**src/rtl/fb_pkg.sv**
```systemverilog
`default_nettype none
// ============================================================================
// Module   : fb_pkg
// Purpose  : Framebuffer geometry, address width and writer FSM state
//            encoding, shared by the framebuffer writer and the VGA reader.
// Revision : 1.0 - initial release
// ============================================================================
package fb_pkg;

   localparam int unsigned WIDTH   = 640;            // pixels per line
   localparam int unsigned HEIGHT  = 400;            // lines per frame
   localparam int unsigned ADDR_W  = 18;             // framebuffer address width
   localparam int unsigned FB_SIZE = WIDTH * HEIGHT; // pixels per bank
   localparam int unsigned X_W     = 10;             // pixel x coordinate width
   localparam int unsigned Y_W     = 9;              // pixel y coordinate width

   typedef enum logic [1:0] {
      ST_CLEAR     = 2'd0,
      ST_DRAW      = 2'd1,
      ST_WAIT_SWAP = 2'd2
   } fb_state_t;

endpackage
`default_nettype wire

```
**src/rtl/fb_writer_if.sv**
```systemverilog
`default_nettype none
// ============================================================================
// Module   : fb_writer_if
// Purpose  : Pixel handshake, frame control and back-buffer write port of the
//            framebuffer writer. The slave modport is the writer itself; the
//            master modport is the pixel producer / memory / VGA side.
// Revision : 1.0 - initial release
// ============================================================================
interface fb_writer_if #(
   parameter int unsigned ADDR_W = fb_pkg::ADDR_W
) ();

   // pixel handshake
   logic                    pix_valid;
   logic                    pix_ready;
   logic [fb_pkg::X_W-1:0]  pix_x;
   logic [fb_pkg::Y_W-1:0]  pix_y;
   logic                    pix_value;

   // frame control
   logic                    swap;
   logic                    frame_done;
   logic                    front_bank;
   logic                    draw_ready;

   // back-buffer write port
   logic                    write_en;
   logic [ADDR_W-1:0]       write_addr;
   logic                    write_data;

   modport slave (
      input  pix_valid, pix_x, pix_y, pix_value, swap, frame_done,
      output pix_ready, front_bank, draw_ready, write_en, write_addr, write_data
   );

   modport master (
      output pix_valid, pix_x, pix_y, pix_value, swap, frame_done,
      input  pix_ready, front_bank, draw_ready, write_en, write_addr, write_data
   );

endinterface
`default_nettype wire

```
**src/rtl/fb_addr.sv**
```systemverilog
`default_nettype none
// ============================================================================
// Module   : fb_addr
// Purpose  : Registered pixel address generator. Turns an accepted (x, y)
//            into the linear address y*WIDTH+x one cycle later, together with
//            a write strobe that is only set for in-range coordinates.
// Revision : 1.0 - initial release
// ============================================================================
module fb_addr #(
   parameter int unsigned WIDTH  = fb_pkg::WIDTH,
   parameter int unsigned HEIGHT = fb_pkg::HEIGHT,
   parameter int unsigned ADDR_W = fb_pkg::ADDR_W
) (
   input  logic                   clk,
   input  logic                   rst_n,
   input  logic                   valid,
   input  logic [fb_pkg::X_W-1:0] x,
   input  logic [fb_pkg::Y_W-1:0] y,
   input  logic                   value,
   output logic                   we,
   output logic [ADDR_W-1:0]      addr,
   output logic                   data
);

   import fb_pkg::*;

   logic              in_range;
   logic [ADDR_W-1:0] lin_addr;

   // Coordinates are compared at full width so x/y values at or past the
   // geometry edge are caught rather than aliased.
   assign in_range = (32'(x) < WIDTH) && (32'(y) < HEIGHT);

   // Every operand is widened to ADDR_W before the multiply so the product of
   // in-range coordinates is never truncated.
   assign lin_addr = ADDR_W'(y) * ADDR_W'(WIDTH) + ADDR_W'(x);

   // One-cycle address pipeline; reset drops any write still in flight.
   always_ff @(posedge clk) begin
      if (!rst_n) begin
         we   <= 1'b0;
         addr <= '0;
         data <= 1'b0;
      end else begin
         we   <= valid & in_range;
         addr <= lin_addr;
         data <= value;
      end
   end

endmodule
`default_nettype wire

```
**src/rtl/fb_writer.sv**
```systemverilog
`default_nettype none
// ============================================================================
// Module   : fb_writer
// Purpose  : Double-buffered framebuffer writer. Clears the back bank, then
//            accepts pixels from a producer until the frame is done, then
//            waits for the VGA frame-boundary swap to flip banks.
// Revision : 1.0 - initial release
// ============================================================================
module fb_writer #(
   parameter int unsigned WIDTH  = fb_pkg::WIDTH,
   parameter int unsigned HEIGHT = fb_pkg::HEIGHT,
   parameter int unsigned ADDR_W = fb_pkg::ADDR_W
) (
   input  logic       clk,
   input  logic       rst_n,
   fb_writer_if.slave bus
);

   import fb_pkg::*;

   localparam logic [ADDR_W-1:0] LAST_ADDR = ADDR_W'(WIDTH * HEIGHT - 1);

   fb_state_t         state;
   logic [ADDR_W-1:0] clr_cnt;
   logic [ADDR_W-1:0] clr_addr;
   logic              clr_we;
   logic              pix_ready_q;
   logic              draw_ready_q;
   logic              front_bank_q;

   logic              handshake;
   logic              pix_we;
   logic [ADDR_W-1:0] pix_addr;
   logic              pix_data;

   assign handshake = bus.pix_valid & pix_ready_q;

   fb_addr #(
      .WIDTH  (WIDTH),
      .HEIGHT (HEIGHT),
      .ADDR_W (ADDR_W)
   ) u_fb_addr (
      .clk   (clk),
      .rst_n (rst_n),
      .valid (handshake),
      .x     (bus.pix_x),
      .y     (bus.pix_y),
      .value (bus.pix_value),
      .we    (pix_we),
      .addr  (pix_addr),
      .data  (pix_data)
   );

   // Frame FSM with registered outputs: clear sweep, draw window, bank swap.
   always_ff @(posedge clk) begin
      if (!rst_n) begin
         state        <= ST_CLEAR;
         clr_cnt      <= '0;
         clr_addr     <= '0;
         clr_we       <= 1'b0;
         pix_ready_q  <= 1'b0;
         draw_ready_q <= 1'b0;
         front_bank_q <= 1'b0;
      end else begin
         clr_we <= 1'b0;
         case (state)
            ST_CLEAR: begin
               clr_we   <= 1'b1;
               clr_addr <= clr_cnt;
               // The counter parks on the last address; the next sweep
               // only starts from a fresh swap or reset.
               if (clr_cnt == LAST_ADDR) begin
                  state        <= ST_DRAW;
                  pix_ready_q  <= 1'b1;
                  draw_ready_q <= 1'b1;
               end else begin
                  clr_cnt <= clr_cnt + ADDR_W'(1);
               end
            end
            ST_DRAW: begin
               // A swap arriving with frame_done is left for WAIT_SWAP to
               // see on a later pulse.
               if (bus.frame_done) begin
                  state        <= ST_WAIT_SWAP;
                  pix_ready_q  <= 1'b0;
                  draw_ready_q <= 1'b0;
               end
            end
            ST_WAIT_SWAP: begin
               if (bus.swap) begin
                  front_bank_q <= ~front_bank_q;
                  clr_cnt      <= '0;
                  state        <= ST_CLEAR;
               end
            end
            default: begin
               state        <= ST_CLEAR;
               clr_cnt      <= '0;
               pix_ready_q  <= 1'b0;
               draw_ready_q <= 1'b0;
            end
         endcase
      end
   end

   // Merge the clear sweep and the pixel pipeline onto the single write port;
   // the two never overlap, the clear path simply wins the mux.
   always_comb begin
      bus.write_en   = clr_we | pix_we;
      bus.write_addr = clr_we ? clr_addr : pix_addr;
      bus.write_data = clr_we ? 1'b0 : pix_data;
   end

   assign bus.pix_ready  = pix_ready_q;
   assign bus.draw_ready = draw_ready_q;
   assign bus.front_bank = front_bank_q;

endmodule
`default_nettype wire

```
**src/flat_wrapper.sv**
```systemverilog
// flat-port wrapper written by rule: the top's interface ports become plain ports
module fb_writer_flat import fb_pkg::*;
#(
   parameter int unsigned WIDTH  = fb_pkg::WIDTH,
   parameter int unsigned HEIGHT = fb_pkg::HEIGHT,
   parameter int unsigned ADDR_W = fb_pkg::ADDR_W
)
  (clk, rst_n, bus_pix_valid, bus_pix_x, bus_pix_y, bus_pix_value, bus_swap, bus_frame_done, bus_pix_ready, bus_front_bank, bus_draw_ready, bus_write_en, bus_write_addr, bus_write_data);
  fb_writer_if #(.ADDR_W(ADDR_W)) bus_i ();
  input  logic clk;
  input  logic rst_n;
  input wire logic [$bits(bus_i.pix_valid)-1:0] bus_pix_valid;
  input wire logic [$bits(bus_i.pix_x)-1:0] bus_pix_x;
  input wire logic [$bits(bus_i.pix_y)-1:0] bus_pix_y;
  input wire logic [$bits(bus_i.pix_value)-1:0] bus_pix_value;
  input wire logic [$bits(bus_i.swap)-1:0] bus_swap;
  input wire logic [$bits(bus_i.frame_done)-1:0] bus_frame_done;
  output wire logic [$bits(bus_i.pix_ready)-1:0] bus_pix_ready;
  output wire logic [$bits(bus_i.front_bank)-1:0] bus_front_bank;
  output wire logic [$bits(bus_i.draw_ready)-1:0] bus_draw_ready;
  output wire logic [$bits(bus_i.write_en)-1:0] bus_write_en;
  output wire logic [$bits(bus_i.write_addr)-1:0] bus_write_addr;
  output wire logic [$bits(bus_i.write_data)-1:0] bus_write_data;
  assign bus_i.pix_valid = bus_pix_valid;
  assign bus_i.pix_x = bus_pix_x;
  assign bus_i.pix_y = bus_pix_y;
  assign bus_i.pix_value = bus_pix_value;
  assign bus_i.swap = bus_swap;
  assign bus_i.frame_done = bus_frame_done;
  assign bus_pix_ready = bus_i.pix_ready;
  assign bus_front_bank = bus_i.front_bank;
  assign bus_draw_ready = bus_i.draw_ready;
  assign bus_write_en = bus_i.write_en;
  assign bus_write_addr = bus_i.write_addr;
  assign bus_write_data = bus_i.write_data;
  fb_writer #(.WIDTH(WIDTH), .HEIGHT(HEIGHT), .ADDR_W(ADDR_W)) u_core (.clk(clk), .rst_n(rst_n), .bus(bus_i));
endmodule
```
**config.mk**
```make
export PLATFORM = ihp-sg13g2
export DESIGN_NAME = fb_writer_flat
export DESIGN_NICKNAME = d
export VERILOG_FILES = /design/src/rtl/fb_pkg.sv /design/src/rtl/fb_writer_if.sv /design/src/rtl/fb_addr.sv /design/src/rtl/fb_writer.sv /design/src/flat_wrapper.sv
export SDC_FILE = /design/constraint.sdc
export NUM_CORES = 1
export LEC_CHECK = 0
export BUFFER_PORTS_ARGS = -buffer_cell sg13g2_buf_4
export CAP_MARGIN = 20
export CORE_ASPECT_RATIO = 0.7
export CORE_MARGIN = 22
export CORE_UTILIZATION = 60
export CTS_BUF_LIST = sg13g2_buf_2 sg13g2_buf_4 sg13g2_buf_8
export CTS_CLUSTER_SIZE = 8
export DETAILED_ROUTE_END_ITERATION = 7
export PLACE_DENSITY = 0.84
export SETUP_SLACK_MARGIN = 0.05
export SYNTH_ARGS = -nofsm -noshare
export SYNTH_HDL_FRONTEND = slang
export SYNTH_SLANG_ARGS = --single-unit
export TNS_END_PERCENT = 20
```
**constraint.sdc**
```tcl
create_clock -name clk -period 1.5 [get_ports clk]
set_input_delay 0.15 -clock clk [delete_from_list [all_inputs] [get_ports clk]]
set_output_delay 0.15 -clock clk [all_outputs]
set_load 0.02 [all_outputs]
```
==> metrics.yaml <==
synth_area_per_cell_um2: 16.5
drtAntennaViolNets: 0
drc: 0
max_freq_mhz: 692
ir_drop_mv: 8.72
clk_pin_slew_ns: 0.03
min_path_cells: 3
clk_path_buf_depth: 2
drv_fanout: 1
arrival_ns: 1.65
ios: 48
first_pass_iters: 4
synthToLayoutAreaGrowth_pct: 28.0
via_count: 3033
p_int_mw: 3.28
wl_metal3_mm: 5.44
chipWidth_um: 168
start_util_pct: 62.5
holdCritPathClass: "in -> reg"
io_buffer_count: 47
reg2reg_depth: 8
grt_pass1_vias: 3163
tap-cell-count: 0
critical_path_class: "reg -> reg"
final-max-slew-violation-count: 0
yosysSeqAreaShare_pct: 46.6
worstMarginPinSlew_ns: 0.248
grt_pass1_wl_mm: 19.6
globalplace.congestion: 0.535
yosys.area.top_type_share_pct: 46.6
dieArea_um2: 21900
wl_metal4_um: 327
synthCells: 389
pwr-share-seq_pct: 57.9
p_switching_mw: 0.674
pwr-share-clk_pct: 31.8
dp_hpwl_mm: 9.22
place_ws_ns: -0.0351
wl_metal2_mm: 6.45
wirelength_mm: 12.2
clk_latency_ns: 0.33
clock_skew_ns: 0.00317
nets: 583
seqCellArea_um2: 2990
synth_top_area_cell: "dfrbpq_1"
power.density_nw_per_um2: 483
row_count: 22
clockRootBuffer: "buf_4"
pwr-share-comb_pct: 10.3
synth.distinct_cells: 31
rsz0062_at_grt: "true"
relSlewSlack_pct: 90.1
period_share_pct: 96.3
grtUsageTotal_pct: 7.68
finalCriticalPeriod_ns: 1.45
ys_ff_latch: 61
startpoint_type: "flip-flop"
die_h_um: 130
setup_viol: 0
finalHoldViolations: 0
antenna_found_initial: 0
grt-ovfl-total: 0
multi_input_area_um2: 3000
htree_levels: 4
violations: "fanout limit"
synthTopCellsByArea: "dfrbpq_1 (47%), mux2_1 (5.9%), o21ai_1 (5.9%)"
grt_start_max_net_pins: 17
cts_tree: "built"
vias_per_cell: 5.43
crit_required_ns: 1.71
nFillCells: 409
fin_ws_ns: 0.0548
first_iter_violations: 96
worstSetupEndpointType: "flip-flop"
status: "complete, but fails checks"
tns_ns: 0
cts_buffers: 17
syn_area_um2: 6410
p_sw_share_pct: 17.0
post_drt_wl_per_cell_um: 21.9
n_antenna_cell: 0
clock-sinks: 61
path_max_fanout: 5
yosysWarnings: 1
p_leak_nw: 189
drive_gt1_share_pct: 13.8
core-area_um2: 10300
cap_violations: 0
worst_hold_slack_ns: 0.0312
## what timing repair did
item,CTS,global route
hold buffers,9,1
setup endpoints to repair,13,16
pin swaps,4,9
resized for setup,1,6
setup buffers,4,9
endpoints found under the hold margin,9,2
## layout make-up
| cell class | instances | share of cell area (%) |
|---|---|---|
| Clock buffer | 17 | 4.78 |
| Inverter | 9 | 0.597 |
| Sequential cell | 61 | 36.5 |
| Multi-Input combinational cell | 288 | 36.6 |
| Clock inverter | 3 | 0.199 |
| Timing Repair Buffer | 120 | 16.0 |
| Tie cell | 61 | 5.40 |
## cell families (layout without fill, tap and decap cells)
group                     after synthesis  after routing  synth area share, %
buffers and inverters                  39            149                 6.60
AOI/OAI and AO/OA                      71             71                 10.3
and+or+nand+nor                       152            152                 20.4
DFF                                    61             61                 46.6
other                                   1             61                0.113
xor gates and xnor gates               44             44                 9.97
muxes                                  21             21                 5.95
## critical path, stage by stage (launching register included)
cell      delay [ns]
dfrbpq_1        0.22
nand3_1         0.18
nor3_2          0.16
nand4_1         0.19
a21o_2          0.21
nor2b_2         0.12
nand4_1         0.07
xor2_1          0.13
nor2_1          0.05
## path summary, 6_finish.rpt
| check | start | slack, ns | to |
|---|---|---|---|
| min | bus_pix_x[7] | 0.03 | u_core.u_fb_addr.addr[7] |
| max reg2reg | u_core.clr_cnt[1] | 0.05 | u_core.clr_cnt[6] |
| min reg2reg | u_core.clr_addr[8] | 0.31 | u_core.clr_addr[8] |
| max | u_core.clr_cnt[1] | 0.05 | u_core.clr_cnt[6] |
## power by group through the flow
stage | sequential (mW) | combinational [mW] | clock (mW)
5_1_grt | 2.29 | 0.452 | 1.33
3_5_place_dp | 2.31 | 0.385 | 0
6_report | 2.29 | 0.409 | 1.26
3_3_place_gp | 2.31 | 0.377 | 0
2_1_floorplan | 2.30 | 0.268 | 0
4_1_cts | 2.29 | 0.403 | 1.27
## metrics by stage
step | utilization (%) | area (µm²) | power, mW | std cells
2_1_floorplan | - | 6840 | 2.57 | 449
3_3_place_gp | 73.3 | 7520 | 2.69 | 516
3_5_place_dp | 73.3 | 7520 | 2.70 | 516
4_1_cts | 79.0 | 8100 | 3.97 | 549
5_1_grt | 79.9 | 8200 | 4.08 | 559
6_report | 79.9 | 8200 | 3.96 | 559
## state kept, by name, summed over array words and instances (netlist names)
name,count
u_core.state,2
u_core.clr_we,1
u_core.u_fb_addr.data,1
u_core.clr_addr,18
u_core.u_fb_addr.addr,18
u_core.u_fb_addr.we,1
u_core.bus.front_bank,1
u_core.clr_cnt,18
u_core.bus.pix_ready,1
## cells in the final DEF, fill, tap and decap left out, types with 3 or more instances in the layout
master,synthesis,routed
dfrbpq_2,0,3
inv_1,9,12
or2_1,5,5
and2_1,16,15
dlygate4sd3_1,0,10
buf_4,0,48
nand3_1,16,16
xnor2_1,19,19
dfrbpq_1,61,58
buf_2,5,3
buf_1,20,60
a21oi_1,25,25
nor3_1,4,4
nand2b_1,6,6
xor2_1,25,25
buf_8,2,16
mux2_1,21,21
nor2b_1,9,8
nand2_1,38,37
nand4_1,12,12
o21ai_1,42,42
tiehi,1,61
nor2_1,36,36
## metal layers
layer   GRT usage (%)  up-vias  part of all wire (%)
Metal1              -     1624                     -
Metal2           18.9     1338                    53
Metal3           12.5       71                    45
Metal4              0        0                   2.7
Metal5              0        -                     0
## synth_stat cells
cell type / count
buf_1: 20
buf_8: 2
a22oi_1: 1
buf_16: 3
tiehi: 1
inv_1: 9
and4_1: 2
nor3_2: 1
nor3_1: 4
nand4_1: 12
and3_1: 2
o21ai_1: 42
nand2b_1: 6
and4_2: 1
and2_1: 16
mux2_1: 21
or2_1: 5
buf_2: 5
nor2_1: 36
a21oi_1: 25
xor2_1: 25
dfrbpq_1: 61
nand3_1: 16
a21o_1: 2
xnor2_1: 19
nor2_2: 1
nor4_1: 1
a221oi_1: 1
nor2b_1: 9
nand2_1: 38
nand3b_1: 2
Power figures use the tool's default switching activity.
